## src/rtl/i8080_bridge_pkg.sv

```systemverilog
// Shared definitions for the i8080-to-AHB bridge: FSM state encoding,
// default address windows and the width of the optional watchdog counter.
package i8080_bridge_pkg;

    // FSM state encoding
    localparam logic [2:0] ST_IDLE   = 3'd0;
    localparam logic [2:0] ST_ISSUE  = 3'd1;
    localparam logic [2:0] ST_ACCEPT = 3'd2;
    localparam logic [2:0] ST_WAIT   = 3'd3;
    localparam logic [2:0] ST_HOLD   = 3'd4;

    // Default address windows
    localparam logic [31:0] DEFAULT_MEM_BASE = 32'h2000_0000;
    localparam logic [31:0] DEFAULT_IO_BASE  = 32'h4000_0000;

    // Width of the watchdog counter (covers TIMEOUT_CYCLES up to 65536)
    localparam int TIMEOUT_W = 16;

endpackage

```

## src/rtl/i8080_ahb_bridge_strobe_sync.sv

```systemverilog
// Multi-flop synchroniser for one active-low asynchronous strobe.
// Resets to the deasserted (high) level so a reset never looks like a strobe.
module strobe_sync #(
    parameter int STAGES = 2
) (
    input  logic HCLK,
    input  logic HRESETn,
    input  logic strobe_n,
    output logic synced_n
);

    logic [STAGES-1:0] chain;

    // Shift the raw strobe through STAGES flops, reset to the idle level
    always_ff @(posedge HCLK or negedge HRESETn) begin
        if (!HRESETn) begin
            chain <= '1;
        end else begin
            chain <= {chain[STAGES-2:0], strobe_n};
        end
    end

    assign synced_n = chain[STAGES-1];

endmodule

```

## src/rtl/i8080_ahb_bridge.sv

```systemverilog
// i8080 system-controller strobes to AHB-master request bridge.
// Turns MEMR_N/MEMW_N/IOR_N/IOW_N cycles into one-cycle READ/WRITE requests,
// stalls the CPU through CPU_READY and returns read data on CPU_D_OUT.
// Optional watchdog: define I8080_BRIDGE_TIMEOUT_EN to bound the wait for the
// AHB master and raise the sticky ERR flag on expiry.
module i8080_ahb_bridge
    import i8080_bridge_pkg::*;
#(
    parameter logic [31:0] MEM_BASE       = DEFAULT_MEM_BASE,
    parameter logic [31:0] IO_BASE        = DEFAULT_IO_BASE,
    parameter int          SYNC_STAGES    = 2,
    parameter int          TIMEOUT_CYCLES = 1024
) (
    input  logic        HCLK,
    input  logic        HRESETn,
    input  logic [15:0] CPU_A,
    input  logic [7:0]  CPU_D_IN,
    output logic [7:0]  CPU_D_OUT,
    output logic        CPU_D_OE,
    input  logic        MEMR_N,
    input  logic        MEMW_N,
    input  logic        IOR_N,
    input  logic        IOW_N,
    output logic        CPU_READY,
    output logic        READ,
    output logic        WRITE,
    output logic [31:0] ADDR,
    output logic [7:0]  DATAIN,
    input  logic [7:0]  AHB_RDATA,
    input  logic        AHB_BUSY,
    input  logic        VALID,
    output logic        ERR
);

    logic [2:0]  state;
    logic        is_write;
    logic        memr_s;
    logic        memw_s;
    logic        ior_s;
    logic        iow_s;
    logic        any_sync;
    logic        any_raw;
    logic        xfer_done;
    logic        timeout_hit;
    logic [31:0] mem_addr;
    logic [31:0] io_addr;

    strobe_sync #(.STAGES(SYNC_STAGES)) u_sync_memr (
        .HCLK     (HCLK),
        .HRESETn  (HRESETn),
        .strobe_n (MEMR_N),
        .synced_n (memr_s)
    );

    strobe_sync #(.STAGES(SYNC_STAGES)) u_sync_memw (
        .HCLK     (HCLK),
        .HRESETn  (HRESETn),
        .strobe_n (MEMW_N),
        .synced_n (memw_s)
    );

    strobe_sync #(.STAGES(SYNC_STAGES)) u_sync_ior (
        .HCLK     (HCLK),
        .HRESETn  (HRESETn),
        .strobe_n (IOR_N),
        .synced_n (ior_s)
    );

    strobe_sync #(.STAGES(SYNC_STAGES)) u_sync_iow (
        .HCLK     (HCLK),
        .HRESETn  (HRESETn),
        .strobe_n (IOW_N),
        .synced_n (iow_s)
    );

    assign any_sync = ~(memr_s & memw_s & ior_s & iow_s);
    assign any_raw  = ~(MEMR_N & MEMW_N & IOR_N & IOW_N);

    // The memory window keeps the full 16-bit address, IO only the low byte
    assign mem_addr = MEM_BASE | {16'h0000, CPU_A};
    assign io_addr  = IO_BASE  | {24'h000000, CPU_A[7:0]};

    // Wait states are inserted from the raw strobe so the CPU is caught on
    // its very first T-state, before the synchronisers have seen anything
    assign CPU_READY = any_raw ? (state == ST_HOLD) : 1'b1;

    // Writes finish when the master drops BUSY, reads when data is valid
    assign xfer_done = (state == ST_WAIT) && (is_write ? !AHB_BUSY : VALID);

`ifdef I8080_BRIDGE_TIMEOUT_EN
    localparam logic [TIMEOUT_W-1:0] TIMEOUT_LIMIT = TIMEOUT_W'(TIMEOUT_CYCLES - 1);

    logic [TIMEOUT_W-1:0] wd_count;

    assign timeout_hit = ((state == ST_ACCEPT) || (state == ST_WAIT)) &&
                         !xfer_done && (wd_count == TIMEOUT_LIMIT);

    // Watchdog counts only while the AHB side owns the transfer; ERR is sticky
    always_ff @(posedge HCLK or negedge HRESETn) begin
        if (!HRESETn) begin
            wd_count <= '0;
            ERR      <= 1'b0;
        end else begin
            if ((state == ST_ACCEPT) || (state == ST_WAIT)) begin
                wd_count <= wd_count + 1'b1;
            end else begin
                wd_count <= '0;
            end
            if (timeout_hit) begin
                ERR <= 1'b1;
            end
        end
    end
`else
    assign timeout_hit = 1'b0;
    // Constant 0; the limit is referenced only so it stays part of the interface
    assign ERR = 1'b0 && (TIMEOUT_CYCLES != 0);
`endif

    // Transfer sequencer: latch the request, pulse it, track the AHB side,
    // then hold the CPU bus until the strobe is withdrawn
    always_ff @(posedge HCLK or negedge HRESETn) begin
        if (!HRESETn) begin
            state     <= ST_IDLE;
            is_write  <= 1'b0;
            READ      <= 1'b0;
            WRITE     <= 1'b0;
            ADDR      <= 32'h0;
            DATAIN    <= 8'h00;
            CPU_D_OUT <= 8'h00;
            CPU_D_OE  <= 1'b0;
        end else begin
            READ  <= 1'b0;
            WRITE <= 1'b0;
            case (state)
                ST_IDLE: begin
                    if (any_sync) begin
                        state <= ST_ISSUE;
                        if (!memw_s) begin
                            ADDR     <= mem_addr;
                            DATAIN   <= CPU_D_IN;
                            is_write <= 1'b1;
                            WRITE    <= 1'b1;
                        end else if (!iow_s) begin
                            ADDR     <= io_addr;
                            DATAIN   <= CPU_D_IN;
                            is_write <= 1'b1;
                            WRITE    <= 1'b1;
                        end else if (!memr_s) begin
                            ADDR     <= mem_addr;
                            is_write <= 1'b0;
                            READ     <= 1'b1;
                        end else begin
                            ADDR     <= io_addr;
                            is_write <= 1'b0;
                            READ     <= 1'b1;
                        end
                    end
                end
                ST_ISSUE: begin
                    state <= ST_ACCEPT;
                end
                ST_ACCEPT: begin
                    if (timeout_hit) begin
                        state <= ST_HOLD;
                        if (!is_write) begin
                            CPU_D_OUT <= 8'hFF;
                            CPU_D_OE  <= 1'b1;
                        end
                    end else begin
                        state <= ST_WAIT;
                    end
                end
                ST_WAIT: begin
                    if (xfer_done) begin
                        if (any_sync) begin
                            state <= ST_HOLD;
                            if (!is_write) begin
                                CPU_D_OUT <= AHB_RDATA;
                                CPU_D_OE  <= 1'b1;
                            end
                        end else begin
                            state <= ST_IDLE;
                        end
                    end else if (timeout_hit) begin
                        state <= ST_HOLD;
                        if (!is_write) begin
                            CPU_D_OUT <= 8'hFF;
                            CPU_D_OE  <= 1'b1;
                        end
                    end
                end
                ST_HOLD: begin
                    if (!any_sync) begin
                        CPU_D_OE <= 1'b0;
                        state    <= ST_IDLE;
                    end
                end
                default: begin
                    state <= ST_IDLE;
                end
            endcase
        end
    end

endmodule

```

## config.mk

```make
export PLATFORM = ihp-sg13g2
export DESIGN_NAME = i8080_ahb_bridge
export DESIGN_NICKNAME = d
export VERILOG_FILES = /design/src/rtl/i8080_bridge_pkg.sv /design/src/rtl/i8080_ahb_bridge_strobe_sync.sv /design/src/rtl/i8080_ahb_bridge.sv
export SDC_FILE = /design/constraint.sdc
export NUM_CORES = 1
export LEC_CHECK = 0
export ABC_AREA = 1
export BUFFER_PORTS_ARGS = -buffer_cell sg13g2_buf_2
export CAP_MARGIN = 20
export CORE_MARGIN = 17
export CORE_UTILIZATION = 48
export DETAILED_ROUTE_END_ITERATION = 10
export PLACE_DENSITY_LB_ADDON = 0.05
export SYNTH_ARGS = -nofsm -noshare
export SYNTH_HDL_FRONTEND = slang
export SYNTH_SLANG_ARGS = --single-unit
```

## constraint.sdc

```tcl
create_clock -name HCLK -period 1.1 [get_ports HCLK]
set_input_delay 0.275 -clock HCLK [delete_from_list [all_inputs] [get_ports HCLK]]
set_output_delay 0.275 -clock HCLK [all_outputs]
set_load 0.02 [all_outputs]
```

==> metrics.yaml, run 1 <==
clkSinkCount: 49
hold_slack_ns: 0.160
worstMarginPinSlew_ns: 0.216
cellPowerDensity_nw_per_um2: 1320
leakagePower_uw: 0.189
gp_congestion: 0.556
p_comb_frac: 0.297
status: "completed"
cts_root_buffer: "buf_4"
io_buffer_count: 77
vias: 1409
max_freq_ghz: 0.924
cp_max_fo: 4
grt_overflow: 0
avgSynthCellArea_um2: 19.6
ios: 93
syn_to_final_growth_pct: 25.7
rrSetupSlack_ns: 0.10
diodes: 0
grt_usage: 0.0579
insertion_delay_ns: 0.23
p_switching_uw: 1600
hold_path_class: "in -> reg"
stdcell_count: 293
period_share: 0.984
num_tap_cells: 0
switching_share: 0.260
critPathLaunch: "state[2]$_DFFE_PN0P_"
rows: 22
setup_viol: 0
r2r_start: "state[0]$_DFFE_PN0P_"
power.internal_uw: 4550
antenna_left: 0
wl_um: 6310
min_period_ns: 1.08
final_cell_mix: "buf_2 (82), dfrbpq_1 (48), inv_1 (35)"
cts_tree: "done"
worstHoldStart: "MEMR_N"
rsz0062_at_grt: "true"
drt-metal2-wl_um: 3290
power_frac_seq: 0.590
syn-cell-area_um2: 3690
final_nets: 328
postSynthCellCount: 188
drtIter0Drc: 49
antenna_found_initial: 0
yosysSeqAreaShare: 0.650
grt_pass1_wl_um: 9250
cp-end-kind: "output pin"
criticalPathCategory: "reg -> out"
fin_area_um2: 4640
crit_required_ns: 0.82
yosysWarnings: 1
htreeDepth: 3
cts.clk_slew.worst_paths_ns: 0.05
hold_violations: 0
start_util: 0.508
cts.path.max_buffers: 2
die_w_um: 122
routed_via_density: 4.81
cts_buffers: 9
fin_skew_ns: 0.00467
drive_gt1_frac: 0.355
place_inst: 274
dr_wl_metal3_um: 2970
ir_worst_vdd_uv: 13500
postPlaceCellArea_um2: 4440
core_region_area_um2: 7260
grt_max_degree: 9
relSlewSlack: 0.914
floorplan.die_area_um2: 14800
hpwl_um: 5060
wl_metal4_um: 43
chipHeight_um: 122
first_pass_iters: 4
final_common_cell: "buf_2"
drv_cap: 0
yosysUniqueCellTypes: 20
drv_fanout: 0
grt_pass1_vias: 1476
remaining_drc_errors: 0
slew_viol_final: 0
worstPathArrival_ns: 0.81
postCtsHoldBufs: 0
ys_seq_elements: 49
wl_per_cell_um: 21.5
cp-start-kind: "register"
p_clk_frac: 0.113
-- metrics by stage --
| stage | power [µW] | TNS, ns | utilization | setup slack, ns |
|---|---|---|---|---|
| floorplan | 4840 | 0 | - | 0.278 |
| global placement | 5460 | 0 | 0.611 | 0.101 |
| detailed placement | 5490 | 0 | 0.611 | 0.116 |
| CTS | 6210 | 0 | 0.636 | 0.00432 |
| global route | 6480 | -0.0638 | 0.639 | -0.0638 |
| finish | 6150 | 0 | 0.639 | 0.0181 |
-- path summary, 6_finish.rpt --
check                      cells past startpoint                             end
max                                            5                       CPU_READY
min                                            2  u_sync_memr.chain[0]$_DFF_PN1_
max reg2reg                                    5             ADDR[2]$_DFFE_PN0P_
min reg2reg                                    0  u_sync_memw.chain[1]$_DFF_PN1_
max in group asynchronous                      3             ADDR[8]$_DFFE_PN0P_
min in group asynchronous                      1        CPU_D_OUT[1]$_DFFE_PN0P_
-- worst max-delay path: stages (launching register included) --
cell      delay (ns)
dfrbpq_2        0.22
inv_2           0.04
nor3_2          0.11
inv_2           0.05
o21ai_1         0.04
buf_2           0.12
-- cells in the mapped netlist --
library cell | instances | share of area
mux2_1 | 16 | 0.079
nor2b_1 | 1 | 0.0025
dfrbpq_1 | 49 | 0.65
nand3_1 | 2 | 0.0049
or2_1 | 1 | 0.0025
inv_1 | 30 | 0.044
buf_8 | 3 | 0.019
buf_2 | 1 | 0.0025
nor3_1 | 1 | 0.0025
nand2_1 | 24 | 0.047
a21oi_1 | 19 | 0.047
tielo | 1 | 0.0020
o21ai_1 | 10 | 0.025
buf_4 | 2 | 0.0079
nand4_1 | 1 | 0.0029
a21o_1 | 2 | 0.0069
nor2_1 | 4 | 0.0079
buf_1 | 15 | 0.029
nand2_2 | 3 | 0.0088
nor2_2 | 3 | 0.0088
-- area by class of cell --
class / instances / area [µm²]
clock buffer: 9 / 131
clock inverter: 7 / 38.1
fill: 386 / 2620
inverter: 30 / 167
multi-input combinational: 87 / 911
sequential: 49 / 2400
tie: 15 / 109
timing repair buffer: 96 / 885
-- logic make-up after synthesis --
group / after synthesis / share of synthesized area
compound gates: 31 / 0.0781
buf+inv: 51 / 0.103
flops: 49 / 0.650
mux: 16 / 0.0786
other cells: 1 / 0.00197
simple gates: 40 / 0.0880
-- registers in the layout, indices dropped and copies added, names as in the netlist --
register / flops
state: 3
u_sync_iow.chain: 2
u_sync_ior.chain: 2
u_sync_memr.chain: 2
ADDR: 18
is_write: 1
WRITE: 1
DATAIN: 8
CPU_D_OUT: 8
u_sync_memw.chain: 2
CPU_D_OE: 1
READ: 1
-- per-layer routing --
| layer | part of all wire | vias up | GRT usage |
|---|---|---|---|
| Metal5 | 0 | - | 0 |
| Metal4 | 0.0068 | 0 | 0 |
| Metal3 | 0.47 | 11 | 0.0954 |
| Metal2 | 0.52 | 591 | 0.141 |
| Metal1 | - | 807 | - |
-- power by group through the flow --
stage / registers [µW] / clock network [µW] / logic [µW]
after floorplan: 3980 / 0 / 865
after global placement: 3650 / 0 / 1820
after detailed placement: 3650 / 0 / 1840
after CTS: 3630 / 722 / 1850
after global routing: 3680 / 794 / 2000
final: 3620 / 695 / 1830
-- timing repair --
item | CTS | global route
endpoints found under the setup margin | 1 | 5
pin swaps | 0 | 2
setup buffers | 0 | 3
gates resized for setup | 3 | 1
Power figures use the tool's default switching activity.
==> inputs of run 2 (changes only) <==
--- a/config.mk
+++ b/config.mk
@@ -10,6 +10,7 @@
 export CAP_MARGIN = 20
 export CORE_MARGIN = 17
 export CORE_UTILIZATION = 48
+export CTS_CLUSTER_SIZE = 8
 export DETAILED_ROUTE_END_ITERATION = 10
 export PLACE_DENSITY_LB_ADDON = 0.05
 export SYNTH_ARGS = -nofsm -noshare
==> constraint.sdc (replaced) <==
create_clock -name HCLK -period 1.1 [get_ports HCLK]
set_input_delay 0.22 -clock HCLK [delete_from_list [all_inputs] [get_ports HCLK]]
set_output_delay 0.22 -clock HCLK [all_outputs]
set_load 0.02 [all_outputs]
==> run 2 against run 1 <==
Compared with the run above: flip-flop and latch count stayed put; largest cell class unchanged; first-iteration DRC count is 57% higher; utilization hardly changed; critical path type unchanged; non-clock buffer count is 3 higher; fmax is 6.0% higher; worst hold slack worse by 0.060 ns; cell area hardly changed; critical endpoint unchanged; register-to-register slack hardly changed.
==> metrics.yaml, run 2 (same netlist as run 1, synthesis figures left out) <==
hold_path_depth: 2  # unchanged
num_tap_cells: 0  # unchanged
chipHeight_um: 122  # unchanged
p_switching_uw: 1610  # was 1600 µW
setup_viol: 0  # unchanged
ir_worst_vdd_uv: 8980  # was 13,500 µV
vias: 1380  # was 1,409
post-place-ws_ns: 0.128  # was 0.116 ns
die_w_um: 122  # unchanged
postPlaceCellArea_um2: 4420  # was 4440 µm²
max_freq_ghz: 0.980  # was 0.924 GHz
io_buffer_count: 77  # unchanged
crit_slowest_cell: "dfrbpq_2"  # unchanged
grt_max_degree: 9  # unchanged
grt_pass1_wl_um: 9250  # unchanged
relSlewSlack: 0.933  # was 0.914
criticalPathCategory: "reg -> out"  # unchanged
period_share: 0.928  # was 0.984
final_nets: 331  # was 328
worstMarginPinSlew_ns: 0.167  # was 0.216 ns
critPathLaunch: "state[2]$_DFFE_PN0P_"  # unchanged
start_util: 0.508  # unchanged
cts_buffers: 9  # unchanged
gp_congestion: 0.555  # was 0.556
drv_fanout: 0  # unchanged
drv_cap: 0  # unchanged
drtIter0Drc: 77  # was 49
first_pass_iters: 4  # unchanged
r2r-end: "ADDR[7]$_DFFE_PN0P_"  # was ADDR[2]$_DFFE_PN0P_
cp-start-kind: "register"  # unchanged
cts.path.max_buffers: 2  # unchanged
hold_violations: 0  # unchanged
worstPathArrival_ns: 0.80  # was 0.81 ns
p_clk_frac: 0.113  # about the same
r2r_start: "state[0]$_DFFE_PN0P_"  # unchanged
fin_setup_tns_ns: 0  # unchanged
cts_root_buffer: "buf_4"  # unchanged
diodes: 0  # unchanged
final_cell_mix: "buf_2 (83), dfrbpq_1 (48), inv_1 (35)"  # was buf_2 (82), dfrbpq_1 (48), inv_1 (35)
status: "completed"  # unchanged
hold_path_class: "in -> reg"  # unchanged
worstHoldEndpoint: "u_sync_memr.chain[0]$_DFF_PN1_"  # unchanged
top_regs: "ADDR (18), CPU_D_OUT (8), DATAIN (8)"  # unchanged
p_comb_frac: 0.298  # was 0.297
cp_num_buf_inv: 3  # unchanged
leakagePower_uw: 0.191  # was 0.189 µW
htreeDepth: 3  # unchanged
cts_tree: "done"  # unchanged
wl_um: 6300  # was 6310 µm
power.internal_uw: 4560  # was 4550 µW
cellPowerDensity_nw_per_um2: 1330  # was 1320 nW/µm²
postCtsHoldBufs: 0  # unchanged
cp_max_fo: 4  # unchanged
regMostFlops: "ADDR"  # unchanged
cp-end-kind: "output pin"  # unchanged
min_period_ns: 1.02  # was 1.08 ns
clkSinkCount: 49  # unchanged
layout_setup_ws_ns: 0.0796  # was 0.0181 ns
grt_usage: 0.0586  # was 0.0579
wl_per_cell_um: 21.3  # was 21.5 µm
final_common_cell: "buf_2"  # unchanged
floorplan.die_area_um2: 14800  # unchanged
grt_pass1_vias: 1502  # was 1,476
core_region_area_um2: 7260  # unchanged
drive_gt1_frac: 0.351  # was 0.355
worstHoldStart: "MEMR_N"  # unchanged
antenna_left: 0  # unchanged
place_inst: 275  # was 274
post-route-util: 0.639  # about the same
rows: 22  # unchanged
crit_chain: "inv_4, nor3_2, inv_2, o21ai_1, buf_2"  # was inv_2, nor3_2, inv_2, o21ai_1, buf_2
worst_path_largest_cell_delay_ns: 0.22  # about the same
fin_area_um2: 4640  # about the same
reg2regPathDepth: 5  # unchanged
routed_via_density: 4.66  # was 4.81
largest_reg_flops: 18  # unchanged
ios: 93  # unchanged
stdcell_count: 296  # was 293
rrSetupSlack_ns: 0.11  # was 0.10 ns
grt_overflow: 0  # unchanged
cts.clk_slew.worst_paths_ns: 0.05  # about the same
power_frac_seq: 0.589  # was 0.590
remaining_drc_errors: 0  # unchanged
switching_share: 0.261  # was 0.260
crit_required_ns: 0.88  # was 0.82 ns
syn_to_final_growth_pct: 25.8  # was 25.7%
antenna_found_initial: 0  # unchanged
fin_skew_ns: 0.00568  # was 0.00467 ns
hpwl_um: 5060  # about the same
slew_viol_final: 0  # unchanged
insertion_delay_ns: 0.23  # about the same
cpLargestDelayFamily: "flip-flops"  # unchanged
-- run 2: cell types whose count changed in the layout (fill, tap and decap cells not counted), sizes merged --
cell	delta
buf	+3
-- run 2: power groups by stage --
stage	registers, µW	clock network, µW	logic (µW)
6_report	3630	696	1840
5_1_grt	3690	783	2020
4_1_cts	3640	722	1840
3_5_place_dp	3660	0	1830
3_3_place_gp	3650	0	1810
2_1_floorplan	3980	0	865
-- run 2: how the worst max path moves through the flow --
stage	slack, ns	cells after the start	to
5_1_grt	-0.01	5	CPU_READY
3_5_place_dp	0.13	5	ADDR[2]$_DFFE_PN0P_
2_1_floorplan	0.28	6	CPU_D_OUT[0]$_DFFE_PN0P_
3_3_place_gp	0.15	5	CPU_D_OUT[4]$_DFFE_PN0P_
6_report	0.08	5	CPU_READY
4_1_cts	0.04	5	CPU_READY
-- run 2: routing by layer --
metal | up-vias | wire (µm) | part of all wire | global-route usage
Metal1 | 811 | - | - | -
Metal2 | 563 | 3360 | 0.53 | 0.136
Metal3 | 6 | 2930 | 0.46 | 0.102
Metal4 | 0 | 15 | 0.0024 | 0
Metal5 | - | 0 | 0 | 0
-- run 2: metrics by stage --
stage / hold WS (ns) / power, µW
6_report: 0.100 / 6160
5_1_grt: 0.0771 / 6490
3_3_place_gp: 0.185 / 5460
3_5_place_dp: 0.184 / 5490
4_1_cts: 0.0878 / 6200
2_1_floorplan: 0.184 / 4840
-- run 2: cell type report --
class | instances | area (µm²)
fillers | 372 | 2620
flip-flops and latches | 49 | 2400
multi-input cells | 87 | 911
repair buffers | 99 | 884
inverters | 30 | 171
clock buffers | 9 | 131
tie cells | 15 | 109
clock inverters | 7 | 38.1
-- run 2: timing repair --
| action | in CTS | in global routing |
|---|---|---|
| setup buffers | 0 | 5 |
| resized for setup | 2 | 3 |
| pin swaps | 0 | 1 |
| setup endpoints to repair | 1 | 1 |
==> inputs of run 3 (changes only) <==
--- a/config.mk
+++ b/config.mk
@@ -9,7 +9,7 @@
 export BUFFER_PORTS_ARGS = -buffer_cell sg13g2_buf_2
 export CAP_MARGIN = 20
 export CORE_MARGIN = 17
-export CORE_UTILIZATION = 48
+export CORE_UTILIZATION = 35
 export CTS_CLUSTER_SIZE = 8
 export DETAILED_ROUTE_END_ITERATION = 10
 export PLACE_DENSITY_LB_ADDON = 0.05
==> constraint.sdc (replaced) <==
create_clock -name HCLK -period 1 [get_ports HCLK]
set_input_delay 0.2 -clock HCLK [delete_from_list [all_inputs] [get_ports HCLK]]
set_output_delay 0.2 -clock HCLK [all_outputs]
set_load 0.02 [all_outputs]
==> run 3 against run 2 <==
Compared with the run above: the run now ends with negative setup slack unresolved; utilization shrank 17 points; worst hold slack lost 0.021 ns; non-clock buffer count grew 9; sequential power grew 10%; largest power group unchanged; clock power grew 13%; highest routed layer unchanged; power grew 13%; critical path depth shrank 1; flip-flop and latch count is the same; clock-buffer cell count is the same; clock skew shrank 0.0017 ns; largest cell class unchanged; setup slack lost 0.080 ns; first-iteration DRC count shrank 7.8%.
==> metrics.yaml, run 3 (same netlist as run 1, synthesis figures left out) <==
crit_slowest_cell: "dfrbpq_2"  # unchanged
cts.clk_slew.worst_paths_ns: 0.05  # about the same
hold_path_class: "in -> reg"  # unchanged
worstPathArrival_ns: 0.80  # about the same
syn_to_final_growth_pct: 28.9  # was 25.8%
cp_max_fo: 4  # unchanged
ir_worst_vdd_uv: 11200  # was 8980 µV
clkSinkCount: 49  # unchanged
post-route-util: 0.474  # was 0.639
setup_viol: 1  # was 0
routed_via_density: 4.83  # was 4.66
rows: 26  # was 22
cp_num_buf_inv: 2  # was 3
leakagePower_uw: 0.357  # was 0.191 µW
num_tap_cells: 0  # unchanged
cts_tree: "done"  # unchanged
hpwl_um: 5490  # was 5060 µm
worstMarginPinSlew_ns: 0.163  # was 0.167 ns
ios: 93  # unchanged
cpLargestDelayFamily: "flip-flops"  # unchanged
drt-metal2-wl_um: 3470  # was 3360 µm
fin_area_um2: 4760  # was 4640 µm²
drv_cap: 0  # unchanged
min_period_ns: 1.00
regMostFlops: "ADDR"  # unchanged
cts.path.max_buffers: 2  # unchanged
cp-start-kind: "register"  # unchanged
largest_reg_flops: 18  # unchanged
die_w_um: 137  # was 122 µm
gp_congestion: 0.545  # was 0.555
worst_path_largest_cell_delay_ns: 0.21  # was 0.22 ns
insertion_delay_ns: 0.23  # about the same
slew_viol_final: 0  # unchanged
htreeDepth: 3  # unchanged
start_util: 0.367  # was 0.508
cts_buffers: 9  # unchanged
grt_overflow: 0  # unchanged
wl_um: 6960  # was 6300 µm
rrSetupSlack_ns: 0.07  # was 0.11 ns
status: "finished with violations"  # was completed
floorplan.die_area_um2: 18700  # was 14,800 µm²
crit_chain: "nor3_2, inv_2, o21ai_1, buf_2"  # was inv_4, nor3_2, inv_2, o21ai_1, buf_2
cts_root_buffer: "buf_4"  # unchanged
layout_setup_ws_ns: -0.000515  # was 0.0796 ns
fin_skew_ns: 0.00398  # was 0.00568 ns
final_nets: 340  # was 331
failed_checks: "negative setup slack"
dr_wl_metal3_um: 3480  # was 2930 µm
first_pass_iters: 4  # unchanged
postCtsHoldBufs: 0  # unchanged
grt_pass1_wl_um: 10600  # was 9250 µm
final_cell_mix: "buf_2 (83), dfrbpq_1 (46), inv_1 (35)"  # was buf_2 (83), dfrbpq_1 (48), inv_1 (35)
final_common_cell: "buf_2"  # unchanged
highest_layer: "Metal4"  # unchanged
post-place-ws_ns: 0.0565  # was 0.128 ns
grt_max_degree: 9  # unchanged
chipHeight_um: 137  # was 122 µm
io_buffer_count: 77  # unchanged
vias: 1473  # was 1,380
criticalPathCategory: "reg -> out"  # unchanged
grt_pass1_vias: 1694  # was 1,502
hold_path_depth: 2  # unchanged
period_share: 1.00
drv_fanout: 0  # unchanged
grt_usage: 0.0524  # was 0.0586
core_region_area_um2: 10000  # was 7260 µm²
path_depth: 4  # was 5
rsz0062_at_grt: "true"
wl_metal4_um: 5  # was 15 µm
relSlewSlack: 0.935  # was 0.933
reg2regPathDepth: 6  # was 5
wl_per_cell_um: 22.8  # was 21.3 µm
remaining_drc_errors: 0  # unchanged
antenna_left: 0  # unchanged
drtIter0Drc: 71  # was 77
cellPowerDensity_nw_per_um2: 1460  # was 1330 nW/µm²
antenna_found_initial: 0  # unchanged
diodes: 0  # unchanged
top_regs: "ADDR (18), CPU_D_OUT (8), DATAIN (8)"  # unchanged
max_freq_ghz: 0.999
cp-end-kind: "output pin"  # unchanged
postPlaceCellArea_um2: 4480  # was 4420 µm²
crit_required_ns: 0.80  # was 0.88 ns
hold_violations: 0  # unchanged
drive_gt1_frac: 0.364  # was 0.351
[run 3: worst reg2reg max path, stage delays in order, from the launching register on]
cell and delay (ns):
dfrbpq_2 0.21, or2_1 0.13, nor2_2 0.09, nand2_2 0.11
buf_4 0.12, buf_1 0.08, a21oi_1 0.07
[run 3: worst paths after layout]
path                                                     from                             end
worst max-delay path                     state[0]$_DFFE_PN0P_                       CPU_READY
worst min-delay path                                   MEMW_N  u_sync_memw.chain[0]$_DFF_PN1_
worst max register to register           state[0]$_DFFE_PN0P_            ADDR[13]$_DFFE_PN0P_
worst min register to register  u_sync_iow.chain[0]$_DFF_PN1_   u_sync_iow.chain[1]$_DFF_PN1_
max in group asynchronous                             HRESETn           DATAIN[0]$_DFFE_PN0P_
min in group asynchronous                             HRESETn             ADDR[0]$_DFFE_PN0P_
[run 3: routing by layer]
metal	vias up	global-route usage
Metal5	-	0
Metal4	0	0
Metal3	2	0.0943
Metal2	639	0.117
Metal1	832	-
[run 3: per-stage QoR]
| step | setup TNS [ns] | cells | total power [µW] | hold slack (ns) |
|---|---|---|---|---|
| after floorplan | 0 | 202 | 5330 | 0.184 |
| after global placement | 0 | 278 | 6120 | 0.184 |
| after detailed placement | 0 | 278 | 6130 | 0.184 |
| final | -0.000515 | 305 | 6930 | 0.0793 |
| after global routing | -0.140 | 305 | 7330 | 0.0564 |
| after CTS | -0.0196 | 301 | 6970 | 0.0676 |
[run 3: timing repair]
item / 4_1_cts / 5_1_grt
pin swaps: 1 / 6
gates resized for setup: 4 / 6
gates cloned: 0 / 0
setup buffers: 7 / 5
setup endpoints to repair: 1 / 16
[run 3: where the power goes]
part	internal, µW	switching (µW)
Combinational	1010	1140
Clock	353	433
Sequential	3740	259
[run 3: cell type report]
cell class | instances | area [µm²]
fillers | 598 | 5290
flip-flops and latches | 49 | 2410
repair buffers | 108 | 996
multi-input cells | 87 | 914
inverters | 30 | 167
clock buffers | 9 | 131
tie cells | 15 | 109
clock inverters | 7 | 38.1
